**config.mk**
```make
export PLATFORM = asap7
export DESIGN_NAME = fp_convert_seq
export DESIGN_NICKNAME = d
export VERILOG_FILES = /design/src/rtl/fp_conv_pkg.sv /design/src/rtl/fp_round.sv /design/src/rtl/fp_convert_seq.sv
export SDC_FILE = /design/constraint.sdc
export NUM_CORES = 1
export LEC_CHECK = 0
export BUFFER_PORTS_ARGS = -buffer_cell BUFx2_ASAP7_75t_R
export CELL_PAD_IN_SITES_DETAIL_PLACEMENT = 1
export CELL_PAD_IN_SITES_GLOBAL_PLACEMENT = 2
export CORE_ASPECT_RATIO = 2
export CORE_MARGIN = 1.2
export CORE_UTILIZATION = 42
export CORNER = TC
export CTS_CLUSTER_SIZE = 16
export DETAILED_ROUTE_END_ITERATION = 10
export GPL_TIMING_DRIVEN = 0
export PLACE_DENSITY = 0.87
export SLEW_MARGIN = 40
export SYNTH_ARGS = -nofsm -noshare
export SYNTH_HDL_FRONTEND = slang
export SYNTH_SLANG_ARGS = --single-unit
```
**constraint.sdc**
```tcl
# times in ps, capacitances in fF
create_clock -name clk -period 550 [get_ports clk]
set_input_delay 55 -clock clk [delete_from_list [all_inputs] [get_ports clk]]
set_output_delay 55 -clock clk [all_outputs]
set_load 2 [all_outputs]
```
**src/rtl/fp_conv_pkg.sv**
```systemverilog
// Shared types and constants for the compact floating-point converter.
package fp_conv_pkg;

   localparam int unsigned FP_EXP_W = 3;
   localparam int unsigned FP_SIG_W = 4;
   localparam int unsigned FP_IN_W  = 12;

   localparam logic [FP_EXP_W-1:0] EXP_MAX  = '1;
   localparam logic [FP_SIG_W-1:0] SIG_ONES = '1;

   typedef enum logic [1:0] {
      IDLE  = 2'd0,
      NORM  = 2'd1,
      ROUND = 2'd2,
      DONE  = 2'd3
   } fp_state_t;

   // Input width must exactly cover the exponent range plus the significand.
   function automatic bit fp_width_ok(input int unsigned exp_w,
                                      input int unsigned sig_w,
                                      input int unsigned in_w);
      return in_w == ((32'd1 << exp_w) + sig_w);
   endfunction

endpackage

```
**src/rtl/fp_round.sv**
```systemverilog
// Round-half-up of the normalised significand, with renormalise or saturate
// when the increment carries out of the significand.
module fp_round
   import fp_conv_pkg::*;
#(
   parameter int unsigned EXP_W = FP_EXP_W,
   parameter int unsigned SIG_W = FP_SIG_W
) (
   input  logic [SIG_W-1:0] i_f0,
   input  logic             i_r,
   input  logic [EXP_W-1:0] i_exp,
   output logic [EXP_W-1:0] o_e_c,
   output logic [SIG_W-1:0] o_f_c,
   output logic             o_ovf_sat_c
);

   localparam logic [EXP_W-1:0] L_EXP_MAX  = '1;
   localparam logic [SIG_W-1:0] L_SIG_ONES = '1;

   logic [SIG_W:0] w_f1;

   // Increment by the round bit; a carry-out means the significand hit 2^SIG_W.
   always_comb begin
      w_f1        = {1'b0, i_f0} + (SIG_W+1)'(i_r);
      o_e_c       = i_exp;
      o_f_c       = w_f1[SIG_W-1:0];
      o_ovf_sat_c = 1'b0;
      if (w_f1[SIG_W]) begin
         if (i_exp == L_EXP_MAX) begin
            o_f_c       = L_SIG_ONES;
            o_ovf_sat_c = 1'b1;
         end else begin
            o_e_c = i_exp + EXP_W'(1);
            o_f_c = {1'b1, {(SIG_W-1){1'b0}}};
         end
      end
   end

endmodule

```
**src/rtl/fp_convert_seq.sv**
```systemverilog
// Sequential two's-complement to (S, E, F) converter, value ~= F * 2^E.
// Optional macro FP_CONV_SAT_FLAG_EN adds a registered saturation flag port.
module fp_convert_seq
   import fp_conv_pkg::*;
#(
   parameter int unsigned EXP_W = FP_EXP_W,
   parameter int unsigned SIG_W = FP_SIG_W,
   parameter int unsigned IN_W  = FP_IN_W
) (
   input  logic             clk,
   input  logic             rst,
   input  logic             in_valid,
   output logic             in_ready,
   input  logic [IN_W-1:0]  d,
   output logic             out_valid,
   input  logic             out_ready,
`ifdef FP_CONV_SAT_FLAG_EN
   output logic             sat,
`endif
   output logic             s,
   output logic [EXP_W-1:0] e,
   output logic [SIG_W-1:0] f
);

   localparam int unsigned MAG_W = IN_W - 1;
   localparam logic [EXP_W-1:0] L_EXP_MAX  = '1;
   localparam logic [SIG_W-1:0] L_SIG_ONES = '1;

   if (!fp_width_ok(EXP_W, SIG_W, IN_W)) begin : g_bad_width
      $error("fp_convert_seq: IN_W must equal 2**EXP_W + SIG_W");
   end

   fp_state_t r_state, w_state_nxt;

   logic [MAG_W-1:0] r_work, w_work_nxt;
   logic [EXP_W-1:0] r_exp, w_exp_nxt;
   logic             r_sign, w_sign_nxt;
   logic             r_sat, w_sat_nxt;
   logic             r_s, w_s_nxt;
   logic [EXP_W-1:0] r_e, w_e_nxt;
   logic [SIG_W-1:0] r_f, w_f_nxt;
   logic             r_out_valid, w_out_valid_nxt;
   logic             r_in_ready, w_in_ready_nxt;

   logic [MAG_W-1:0] w_mag;
   logic             w_sat_in;
   logic [EXP_W-1:0] w_rnd_e;
   logic [SIG_W-1:0] w_rnd_f;
   logic             w_ovf_sat;

   // Magnitude of the sample; the most negative code wraps to zero and is flagged.
   assign w_mag    = d[IN_W-1] ? ((~d[MAG_W-1:0]) + MAG_W'(1)) : d[MAG_W-1:0];
   assign w_sat_in = d[IN_W-1] & ~(|d[MAG_W-1:0]);

   fp_round #(
      .EXP_W (EXP_W),
      .SIG_W (SIG_W)
   ) u_round (
      .i_f0        (r_work[MAG_W-1 -: SIG_W]),
      .i_r         (r_work[MAG_W-1-SIG_W]),
      .i_exp       (r_exp),
      .o_e_c       (w_rnd_e),
      .o_f_c       (w_rnd_f),
      .o_ovf_sat_c (w_ovf_sat)
   );

   // State register.
   always_ff @(posedge clk or posedge rst) begin
      if (rst) r_state <= IDLE;
      else     r_state <= w_state_nxt;
   end

   // Next-state and next-value logic for the datapath and handshakes.
   always_comb begin
      w_state_nxt     = r_state;
      w_work_nxt      = r_work;
      w_exp_nxt       = r_exp;
      w_sign_nxt      = r_sign;
      w_sat_nxt       = r_sat;
      w_s_nxt         = r_s;
      w_e_nxt         = r_e;
      w_f_nxt         = r_f;
      w_out_valid_nxt = r_out_valid;
      w_in_ready_nxt  = 1'b0;
      case (r_state)
         IDLE: begin
            if (in_valid && r_in_ready) begin
               w_sign_nxt  = d[IN_W-1];
               w_sat_nxt   = w_sat_in;
               w_work_nxt  = w_sat_in ? {MAG_W{1'b1}} : w_mag;
               w_exp_nxt   = L_EXP_MAX;
               w_state_nxt = NORM;
            end else begin
               w_in_ready_nxt = 1'b1;
            end
         end
         NORM: begin
            if (r_work[MAG_W-1] || (r_exp == '0)) begin
               w_state_nxt = ROUND;
            end else begin
               w_work_nxt = {r_work[MAG_W-2:0], 1'b0};
               w_exp_nxt  = r_exp - EXP_W'(1);
            end
         end
         ROUND: begin
            w_s_nxt         = r_sign;
            w_e_nxt         = r_sat ? L_EXP_MAX : w_rnd_e;
            w_f_nxt         = r_sat ? L_SIG_ONES : w_rnd_f;
            w_sat_nxt       = r_sat | w_ovf_sat;
            w_out_valid_nxt = 1'b1;
            w_state_nxt     = DONE;
         end
         DONE: begin
            if (out_ready) begin
               w_out_valid_nxt = 1'b0;
               w_in_ready_nxt  = 1'b1;
               w_state_nxt     = IDLE;
            end
         end
         default: w_state_nxt = IDLE;
      endcase
   end

   // Datapath and output registers.
   always_ff @(posedge clk or posedge rst) begin
      if (rst) begin
         r_work      <= '0;
         r_exp       <= '0;
         r_sign      <= 1'b0;
         r_sat       <= 1'b0;
         r_s         <= 1'b0;
         r_e         <= '0;
         r_f         <= '0;
         r_out_valid <= 1'b0;
         r_in_ready  <= 1'b0;
      end else begin
         r_work      <= w_work_nxt;
         r_exp       <= w_exp_nxt;
         r_sign      <= w_sign_nxt;
         r_sat       <= w_sat_nxt;
         r_s         <= w_s_nxt;
         r_e         <= w_e_nxt;
         r_f         <= w_f_nxt;
         r_out_valid <= w_out_valid_nxt;
         r_in_ready  <= w_in_ready_nxt;
      end
   end

`ifdef FP_CONV_SAT_FLAG_EN
   logic r_sat_out;

   // Saturation flag published together with s/e/f.
   always_ff @(posedge clk or posedge rst) begin
      if (rst)                  r_sat_out <= 1'b0;
      else if (r_state == ROUND) r_sat_out <= w_sat_nxt;
   end

   assign sat = r_sat_out;
`endif

   assign in_ready  = r_in_ready;
   assign out_valid = r_out_valid;
   assign s         = r_s;
   assign e         = r_e;
   assign f         = r_f;

endmodule

```
**asap7_excerpts/config.mk**
```make
# Excerpt of asap7/config.mk
# A value set with ?= is a default, which the design's own settings replace.
export DONT_USE_CELLS          = *x1p*_ASAP7* *xp*_ASAP7*
export DONT_USE_CELLS          += SDF* ICG*
export IO_PLACER_H             ?= M4
export IO_PLACER_V             ?= M5
export PLACE_DENSITY ?= 0.60
export MIN_ROUTING_LAYER       ?= M2
export MIN_CLK_ROUTING_LAYER   ?= M4
export MAX_ROUTING_LAYER       ?= M7
```
**asap7_excerpts/tech.lef**
```lef
# Excerpt of asap7/lef/asap7_tech_1x_201209.lef
LAYER M1
  TYPE ROUTING ;
  DIRECTION VERTICAL ;
  PITCH 0.036 ;
  WIDTH 0.018 ;
END M1
LAYER M2
  TYPE ROUTING ;
  DIRECTION HORIZONTAL ;
  WIDTH 0.018 ;
  PITCH 0.045 0.036 ;
END M2
LAYER M3
  TYPE ROUTING ;
  DIRECTION VERTICAL ;
  PITCH 0.036 ;
  WIDTH 0.018 ;
END M3
LAYER M4
  TYPE ROUTING ;
  DIRECTION HORIZONTAL ;
  PITCH 0.048 ;
  WIDTH 0.024 ;
END M4
LAYER M5
  TYPE ROUTING ;
  DIRECTION VERTICAL ;
  PITCH 0.048 ;
  WIDTH 0.024 ;
END M5
LAYER M6
  TYPE ROUTING ;
  DIRECTION HORIZONTAL ;
  PITCH 0.064 ;
  WIDTH 0.032 ;
END M6
LAYER M7
  TYPE ROUTING ;
  DIRECTION VERTICAL ;
  PITCH 0.064 ;
  WIDTH 0.032 ;
  TYPE ROUTING ;
  DIRECTION VERTICAL ;
END M7
# Excerpt of asap7/lef/asap7sc7p5t_28_R_1x_220121a.lef
SITE asap7sc7p5t
  CLASS CORE ;
  SIZE 0.054 BY 0.270 ;
END asap7sc7p5t
```
**asap7_excerpts/setRC.tcl**
```tcl
# Excerpt of asap7/setRC.tcl
# kohm/um and fF/um, for estimates until the routed wires are extracted.
set_layer_rc -layer M2 -resistance 4.62311E-02 -capacitance 1.84542E-01
set_layer_rc -layer M3 -resistance 3.63251E-02 -capacitance 1.53955E-01
set_layer_rc -layer M4 -resistance 2.03083E-02 -capacitance 1.89434E-01
set_layer_rc -layer M5 -resistance 1.93005E-02 -capacitance 1.71593E-01
set_layer_rc -layer M6 -resistance 1.18619E-02 -capacitance 1.76146E-01
set_layer_rc -layer M7 -resistance 1.25311E-02 -capacitance 1.47030E-01
set_wire_rc -signal -resistance 3.23151E-02 -capacitance 1.73323E-01
set_wire_rc -clock -resistance 5.13971E-02 -capacitance 1.44549E-01
```
**asap7_excerpts/cells.lib**
```liberty
/* Excerpt of the cell library that the flow read, with its values unchanged. It holds, for a
   selection of cell families, the type with the most total area after synthesis. Some cells of the
   worst setup path after layout are included. Some of that path's arcs have their delay table, with
   only the index points near the path's slews and loads. Where several tables fit an arc's edges,
   the slowest sets its delay; tables that set no delay on this path are left out. All files have
   the units and conditions of the first. Other cells, attributes and tables are omitted. */
/* asap7/lib/NLDM/asap7sc7p5t_AO_RVT_TT_nldm_211120.lib.gz */
library (asap7sc7p5t_AO_RVT_TT_nldm_211120) {
  delay_model : table_lookup;
  capacitive_load_unit (1,ff);
  leakage_power_unit : "1pW";
  time_unit : "1ps";
  voltage_unit : "1V";
  nom_temperature : 25;
  nom_voltage : 0.7;
  operating_conditions (PVT_0P7V_25C) {
    process : 1;
    temperature : 25;
    voltage : 0.7;
  }
  cell (AO221x1_ASAP7_75t_R) {
    area : 0.1458;
    leakage_power () {
      value : 116.07;
    }
    pin (Y) {
      direction : output;
      function : "(A1 * A2) + (B1 * B2) + (C)";
    }
    pin (A1) {
      direction : input;
      capacitance : 0.47191;
    }
    pin (A2) {
      direction : input;
      capacitance : 0.437606;
    }
    pin (B1) {
      direction : input;
      capacitance : 0.517836;
    }
    pin (B2) {
      direction : input;
      capacitance : 0.484954;
    }
    pin (C) {
      direction : input;
      capacitance : 0.481658;
    }
  }
}
/* asap7/lib/NLDM/asap7sc7p5t_INVBUF_RVT_TT_nldm_220122.lib.gz */
library (asap7sc7p5t_INVBUF_RVT_TT_nldm_211120) {
  lu_table_template (delay_template_7x7_x1) {
    variable_1 : input_net_transition;
    variable_2 : total_output_net_capacitance;
  }
  cell (BUFx3_ASAP7_75t_R) {
    area : 0.08748;
    pin (Y) {
      direction : output;
      function : "A";
      timing () {
        related_pin : "A";
        timing_sense : positive_unate;
        timing_type : combinational;
        cell_fall (delay_template_7x7_x1) {
          index_1 ("10, 20");
          index_2 ("5.76, 11.52");
          values ( \
            "24.3236, 30.9962", \
            "27.9728, 34.4761" \
          );
        }
      }
    }
    pin (A) {
      direction : input;
      capacitance : 0.62959;
    }
  }
  cell (INVx1_ASAP7_75t_R) {
    area : 0.04374;
    leakage_power () {
      value : 51.1588;
    }
    pin (Y) {
      direction : output;
      function : "!A";
      timing () {
        related_pin : "A";
        timing_sense : negative_unate;
        timing_type : combinational;
        cell_fall (delay_template_7x7_x1) {
          index_1 ("40, 80");
          index_2 ("1.44, 2.88, 5.76");
          values ( \
            "17.8226, 24.5832, 35.049", \
            "23.7179, 33.1966, 47.1425" \
          );
        }
      }
    }
    pin (A) {
      direction : input;
      capacitance : 0.619928;
    }
  }
}
/* asap7/lib/NLDM/asap7sc7p5t_OA_RVT_TT_nldm_211120.lib.gz */
library (asap7sc7p5t_OA_RVT_TT_nldm_211120) {
  lu_table_template (delay_template_7x7_x1) {
    variable_1 : input_net_transition;
    variable_2 : total_output_net_capacitance;
  }
  cell (OAI21x1_ASAP7_75t_R) {
    area : 0.11664;
    leakage_power () {
      value : 140.085;
    }
    pin (Y) {
      direction : output;
      function : "(!A1 * !A2) + (!B)";
      timing () {
        related_pin : "B";
        timing_sense : negative_unate;
        timing_type : combinational;
        when : "(!A1 * A2)";
        cell_rise (delay_template_7x7_x1) {
          index_1 ("5, 10, 20");
          index_2 ("0.72, 1.44");
          values ( \
            "5.88369, 7.38164", \
            "7.60253, 9.22537", \
            "10.0604, 12.2765" \
          );
        }
      }
    }
    pin (A1) {
      direction : input;
      capacitance : 1.1124;
    }
    pin (A2) {
      direction : input;
      capacitance : 0.952497;
    }
    pin (B) {
      direction : input;
      capacitance : 1.25069;
    }
  }
}
/* asap7/lib/NLDM/asap7sc7p5t_SEQ_RVT_TT_nldm_220123.lib */
library (asap7sc7p5t_SEQ_RVT_TT_nldm_220123) {
  cell (DFFASRHQNx1_ASAP7_75t_R) {
    area : 0.37908;
    leakage_power () {
      value : 288.555;
    }
    pin (QN) {
      direction : output;
      function : "IQN";
    }
    pin (CLK) {
      direction : input;
      capacitance : 0.462899;
    }
    pin (D) {
      direction : input;
      capacitance : 0.561679;
    }
    pin (RESETN) {
      direction : input;
      capacitance : 0.73979;
    }
    pin (SETN) {
      direction : input;
      capacitance : 1.07945;
    }
    ff (IQN,IQNN) {
      clear : "!SETN";
      clocked_on : "CLK";
      next_state : "!D";
      preset : "!RESETN";
    }
  }
}
/* asap7/lib/NLDM/asap7sc7p5t_SIMPLE_RVT_TT_nldm_211120.lib.gz */
library (asap7sc7p5t_SIMPLE_RVT_TT_nldm_211120) {
  lu_table_template (delay_template_7x7_x1) {
    variable_1 : input_net_transition;
    variable_2 : total_output_net_capacitance;
  }
  cell (OR4x1_ASAP7_75t_R) {
    area : 0.10206;
    pin (Y) {
      direction : output;
      function : "(A) + (B) + (C) + (D)";
      timing () {
        related_pin : "B";
        timing_sense : positive_unate;
        timing_type : combinational;
        cell_fall (delay_template_7x7_x1) {
          index_1 ("20, 40");
          index_2 ("2.88, 5.76");
          values ( \
            "48.1986, 59.2439", \
            "52.866, 63.899" \
          );
        }
      }
    }
    pin (A) {
      direction : input;
      capacitance : 0.596175;
    }
    pin (B) {
      direction : input;
      capacitance : 0.551855;
    }
    pin (C) {
      direction : input;
      capacitance : 0.547777;
    }
    pin (D) {
      direction : input;
      capacitance : 0.567232;
    }
  }
  cell (XNOR2x2_ASAP7_75t_R) {
    area : 0.16038;
    leakage_power () {
      value : 236.537;
    }
    pin (Y) {
      direction : output;
      function : "(A * B) + (!A * !B)";
    }
    pin (A) {
      direction : input;
      capacitance : 0.972655;
    }
    pin (B) {
      direction : input;
      capacitance : 0.940348;
    }
  }
}
```
# Word-level counts from Yosys, hierarchy flattened
# Index checks and enable logic that the tools add are counted.
[classes]
addsub = 4
multipliers = 0
n_div = 0
order_cmp = 0
eq_ne = 8
shift = 0
muxes = 27
n_bitwise = 4
reduce_logical = 13
[op_table]
columns = ["op", "count"]
rows = [
  ["$mux 11", 4],
  ["$pmux 11 s2", 1],
  ["$mux 3", 6],
  ["$add 11x1->11 const B", 1],
  ["$not 11->11", 1],
  ["$reduce_or 11->1", 1],
  ["$mux 4", 2],
  ["$ne 2x2->1 const B", 4],
  ["$pmux 2 s4", 1],
  ["$mux 1", 6],
  ["$mux 2", 3],
  ["$pmux 1 s2", 3],
  ["$pmux 3 s2", 1],
  ["$reduce_and 2->1", 3],
  ["$reduce_and 3->1", 2],
  ["$reduce_bool 2->1", 3],
  ["$add 4x1->5", 1],
  ["$eq 2x2->1 const B", 2],
  ["$add 3x1->3 const B", 1],
  ["$eq 3x3->1 const B", 1],
  ["$logic_not 3->1", 1],
  ["$sub 3x1->3 const B", 1],
  ["$eq 2x1->1 const B", 1],
  ["$logic_not 2->1", 1],
  ["other kinds (5)", 5],
]
[word_totals]
ff_bits = 28
latchBits = 0
ramBits = 0
romBits = 0
inputBits = 16
wordCells = 66
mem_count = 0

# Longest topological paths before layout
[depth]
depth_word = 6
depth_mapped = 8

# Hierarchy
# From an unflattened synthesis, not the netlist that was laid out.
[hier_totals]
hier_cells = 188
area_unflattened_um2 = 25.777
[by_module_without_submodules]
columns = ["mod", "instances", "cells_per_inst", "area_per_inst_um2", "seq_area_each_um2"]
rows = [
  ["fp_convert_seq", 1, 167, 23.430, 10.614],
  ["fp_round", 1, 21, 2.347, 0.000],
]

# Worst setup path before layout
# Ideal clock, no wire load.
[synth_timing]
path_kind = "register to register"
from = "register r_work[6]"
to = "register r_e[0] (netlist: e[0])"
setup_ps = 26.9
arrival_ps = 262.1
required_ps = 523.1
slack_ps = 261.0
stages_incl_launch_ff = 7
n_path_buf = 1
path_cell_list = "DFFASRHQNx1 -> OR4x1 -> OR3x1 -> OR2x2 -> OA211x2 -> BUFx3 -> AOI22x1"
[synth_between]
elab_chain_len = 3
[synth_lines]
columns = ["item", "line_no", "text"]
rows = [
  ["start: declaration", "fp_convert_seq.sv:35", "logic [MAG_W-1:0] r_work, w_work_nxt;"],
  ["start signal: assignment", "fp_convert_seq.sv:137", "r_work <= w_work_nxt;"],
  ["$add 4x1->5", "fp_round.sv:24", "w_f1 = {1'b0, i_f0} + (SIG_W+1)'(i_r);"],
  ["$mux 3", "fp_round.sv:28", "if (w_f1[SIG_W]) begin"],
  ["$mux 3", "fp_convert_seq.sv:107", "w_e_nxt = r_sat ? L_EXP_MAX : w_rnd_e;"],
  ["end signal: assignment", "fp_convert_seq.sv:142", "r_e <= w_e_nxt;"],
  ["end: declaration", "fp_convert_seq.sv:40", "logic [EXP_W-1:0] r_e, w_e_nxt;"],
]
# Every way passes these cells.
# A chain may end at the register's enable or synchronous reset.

# Worst setup path after layout
[layout_timing]
from = "register r_state[1]"
to = "register r_work[8]"
[layout_between]
elab_chain_len = 3
elab_cells_between_ends = 7
classes_between = "eq/ne (3); mux (1); reduce/logical (3)"
[layout_lines]
columns = ["item", "line_no", "text"]
rows = [
  ["start: declaration", "fp_convert_seq.sv:33", "fp_state_t r_state, w_state_nxt;"],
  ["start signal: assignment", "fp_convert_seq.sv:70", "else r_state <= w_state_nxt;"],
  ["$eq 2x1->1 / $logic_not 2->1 (equally long branches)", "fp_convert_seq.sv:85", "case (r_state)"],
  ["$ne 2x2->1 (no line) / $reduce_bool 2->1 (equally long branches)", "--", ""],
  ["$reduce_and 3->1 (no line)", "--", ""],
]
# Parallel ways exist; a longest one is shown, timed or not.

# The excerpt's cells in the synthesized netlist
[synth_cells_by_type]
columns = ["lib_cell", "count", "total_area_um2"]
rows = [
  ["DFFASRHQNx1", 28, 10.614],
  ["XNOR2x2", 9, 1.443],
  ["OAI21x1", 12, 1.400],
  ["AO221x1", 8, 1.166],
  ["INVx1", 24, 1.050],
  ["OR4x1", 7, 0.714],
  ["BUFx3", 5, 0.437],
  ["other types (21)", 81, 8.165],
  ["total", 174, 24.990],
]

# Worst setup path after layout, arc by arc
# Loads are pin plus wire capacitance. Wire resistance can move a delay away from a plain table lookup.
[layout_path_start]
path_kind = "register to register"
launch_clk_at_ps = 53.0
[layout_path_arcs]
columns = ["lib_cell", "pins", "edges", "input_wire_delay_ps", "in_slew_ps", "load_cap_fF", "cell_delay_ps", "out_arrival_ps"]
rows = [
  ["DFFASRHQNx1", "CLK -> QN", "rise -> rise", 0.0, 46.5, 5.29, 88.2, 141.2],
  ["INVx1", "A -> Y", "rise -> fall", 0.9, 61.6, 3.39, 31.3, 173.4],
  ["OR4x1", "B -> Y", "fall -> fall", 0.3, 37.2, 5.68, 62.4, 236.1],
  ["AND2x2", "A -> Y", "fall -> fall", 1.0, 49.1, 1.43, 34.3, 271.4],
  ["BUFx3", "A -> Y", "fall -> fall", 0.1, 11.1, 7.93, 26.3, 297.8],
  ["AO221x1", "C -> Y", "fall -> fall", 2.3, 25.1, 1.47, 37.9, 338.0],
  ["OAI21x1", "B -> Y", "fall -> rise", 0.2, 17.9, 0.88, 10.0, 348.1],
]
[layout_capture]
arrival_ps = 348.3
required_ps = 582.9
slack_ps = 234.6

==> reports/qor.yml <==
clock_network:
  htree_levels: 1
  clk_latency_ps: 54
  clockRootBuffer: "BUFx2"
  postCtsHoldBufs: 0
  clock-sinks: 28
  clockBufferDepth: 2
  clk_pin_slew_worst_paths_ps: 47
  postCtsSetupBuffers: 0
  cts_resized: 0
  numCtsBuffers: 3
  tritoncts: "done"
final_layout:
  antenna_cells: 0
  fillers: 430
  area.growth.synth_to_final_pct: 22.5
  instances_no_fill: 307
  post-route-cell-area_um2: 30.6
  multi_input_area_um2: 12.5
  seq_area_um2: 10.6
  drive_gt1_frac: 0.310
  fin_nets: 246
routing:
  ant_nets: 0
  detail_route.vias_per_cell: 5.77
  num_vias: 1772
  drtIter0Drc: 20
  dr.pass1.iters: 2
  drc: 0
  avgRoutedWirePerCell_um: 1.61
  routed_wl_um: 495
floorplanning:
  pin_count: 26
  core_um2: 56.9
  die-width_um: 7.85
  die_h_um: 13.3
  placementRows: 39
  start_util: 0.439
  dieArea_um2: 105
timing:
  fmax_ghz: 3.17
  post-route-period-util: 0.573
  fin_skew_ps: 6.33
  rsz0062_at_grt: "no"
  hold_violations: 0
  worst_pin_slew_ps: 119
  max_slew_margin: 0.627
  period_needed_ps: 315
  setup_viol: 0
  drv_slew: 0
  setup_tns_ps: 0
placement:
  dp.cells: 303
  routabilityCongestion: 0.471
  postPlaceCellArea_um2: 30.2
  portBuffers: 24
  dp.final_hpwl_um: 422
synth:
  syn_inst: 174
  syn_area_per_cell_um2: 0.144
  ys_seq_area_frac: 0.425
  synthDistinctLibCells: 28
  synth_area_um2: 25.0
  yosysTopAreaCell: "DFFASRHQNx1"
  synthTopCellsByArea: "DFFASRHQNx1 42%, XNOR2x2 5.8%, OAI21x1 5.6%, AO221x1 4.7%, INVx1 4.2%"
  synth_top_cell_area_share: 0.425
  yosys_warnings: 1
  synth_seq_cells: 28
worst_setup_path:
  r2r_slack_ps: 235
  critPathArrivalTime_ps: 348
  reg2reg_depth: 6
  critPathLaunchType: "flop"
  cp-end-kind: "flop"
  timing_worst_setup_path_type: "flop to flop"
  crit_fanout: 10
  worstPathRequired_ps: 583
job:
  drv_cap: 0
power:
  p_leak_nw: 19.3
  irDropWorstVdd_uv: 4430
  power-per-cell-area_mw_per_mm2: 9990
global_routing:
  grt_pass1_wl_um: 829
  grt_max_degree: 29
  grt_use_total: 0.0624
  grt-ovfl-total: 0
  first_global_vias: 1801
worst_hold_path:
  hold_depth: 3
  min_path_type: "input port to flop"
status:
  status: "complete, no violations"
[per-layer routing]
layer / vias up / track usage / wire (um)
M7: - / 0 / 0
M6: 0 / 0 / 0
M5: 0 / 0.0282 / 21
M4: 17 / 0.0138 / 22
M3: 50 / 0.156 / 306
M2: 1014 / 0.0981 / 144
M1: 691 / - / -
[layout by cell type, fill, tap and decap left out, types with 6 or more instances in the layout]
cell	netlist	final
BUFx2	5	32
DFFASRHQNx1	28	28
TIEHIx1	1	28
INVx1	24	23
OAI21x1	12	12
NAND2x1	11	11
XNOR2x2	9	9
OR3x1	8	8
AO221x1	8	8
OR4x1	7	7
OA21x2	7	7
AND2x2	6	6
OA211x2	6	6
AOI22x1	6	6
[worst max-delay path, cell delays in order, from the launching register on]
cell and delay [ps]:
DFFASRHQNx1 88, INVx1 31, OR4x1 62, AND2x2 34, BUFx3 26, AO221x1 38
OAI21x1 10
[area by class of cell]
| type | instances | share of cell area |
|---|---|---|
| timing repair buffer | 24 | 0.0572 |
| multi-input combinational | 111 | 0.408 |
| tie | 28 | 0.0400 |
| clock buffer | 4 | 0.0129 |
| tap | 78 | 0.0743 |
| buffer | 10 | 0.0262 |
| sequential | 28 | 0.347 |
| inverter | 24 | 0.0348 |
[metrics by stage]
step                      setup slack (ps)  hold slack (ps)   util  power [W]
after floorplan                        261             54.0      -   0.000251
after global placement                 241             56.5  0.531   0.000276
after CTS                              234             16.3  0.538   0.000308
final                                  235             18.4  0.538   0.000306
after detailed placement               239             58.1  0.531   0.000281
after global routing                   224             13.9  0.538   0.000320
[Yosys cell counts, drive strengths merged]
master and count:
OR4 7, BUF 10, INV 24, OR5 2, AND4 3, OAI21 12, AOI22 6, XNOR2 9
TIEHI 1, OA21 7, AO32 1, OR2 1, AO22 1, AO21 5, AND3 5, OAI22 1
NAND2 11, NOR2 5, AO221 8, AOI21 5, OA211 6, XOR2 1, DFFASRHQN 28, AND2 7
OR3 8
[cell families after synthesis]
logic type             count (synthesis)  share of synthesized area
AO/OA/AOI/OAI                         52                      0.251
XOR/XNOR                              10                     0.0642
buffers and inverters                 34                     0.0741
flip-flops                            28                      0.425
other                                  1                    0.00175
AND/OR/NAND/NOR                       49                      0.184
[sequential cells by signal (all words and copies together), names as in the netlist]
name and count:
out_valid 1, f 4, s 1, r_state 2, in_ready 1, r_work 11, e 3, r_exp 3
r_sign 1, r_sat 1
[where the power goes]
part / switching, W / total [W] / internal (W)
Sequential: 0.0000282 / 0.000128 / 0.0000999
Combinational: 0.0000785 / 0.000148 / 0.0000698
Clock: 0.0000175 / 0.0000292 / 0.0000118
[path summary, 6_finish.rpt]
kind | endpoint | start
max | r_work[8] | r_state[1]
min | out_valid | out_ready
max reg2reg | r_work[8] | r_state[1]
min reg2reg | f[3] | f[3]
max in group asynchronous | r_work[0] | rst
min in group asynchronous | r_sat | rst
(Power assumes the default switching activity.)
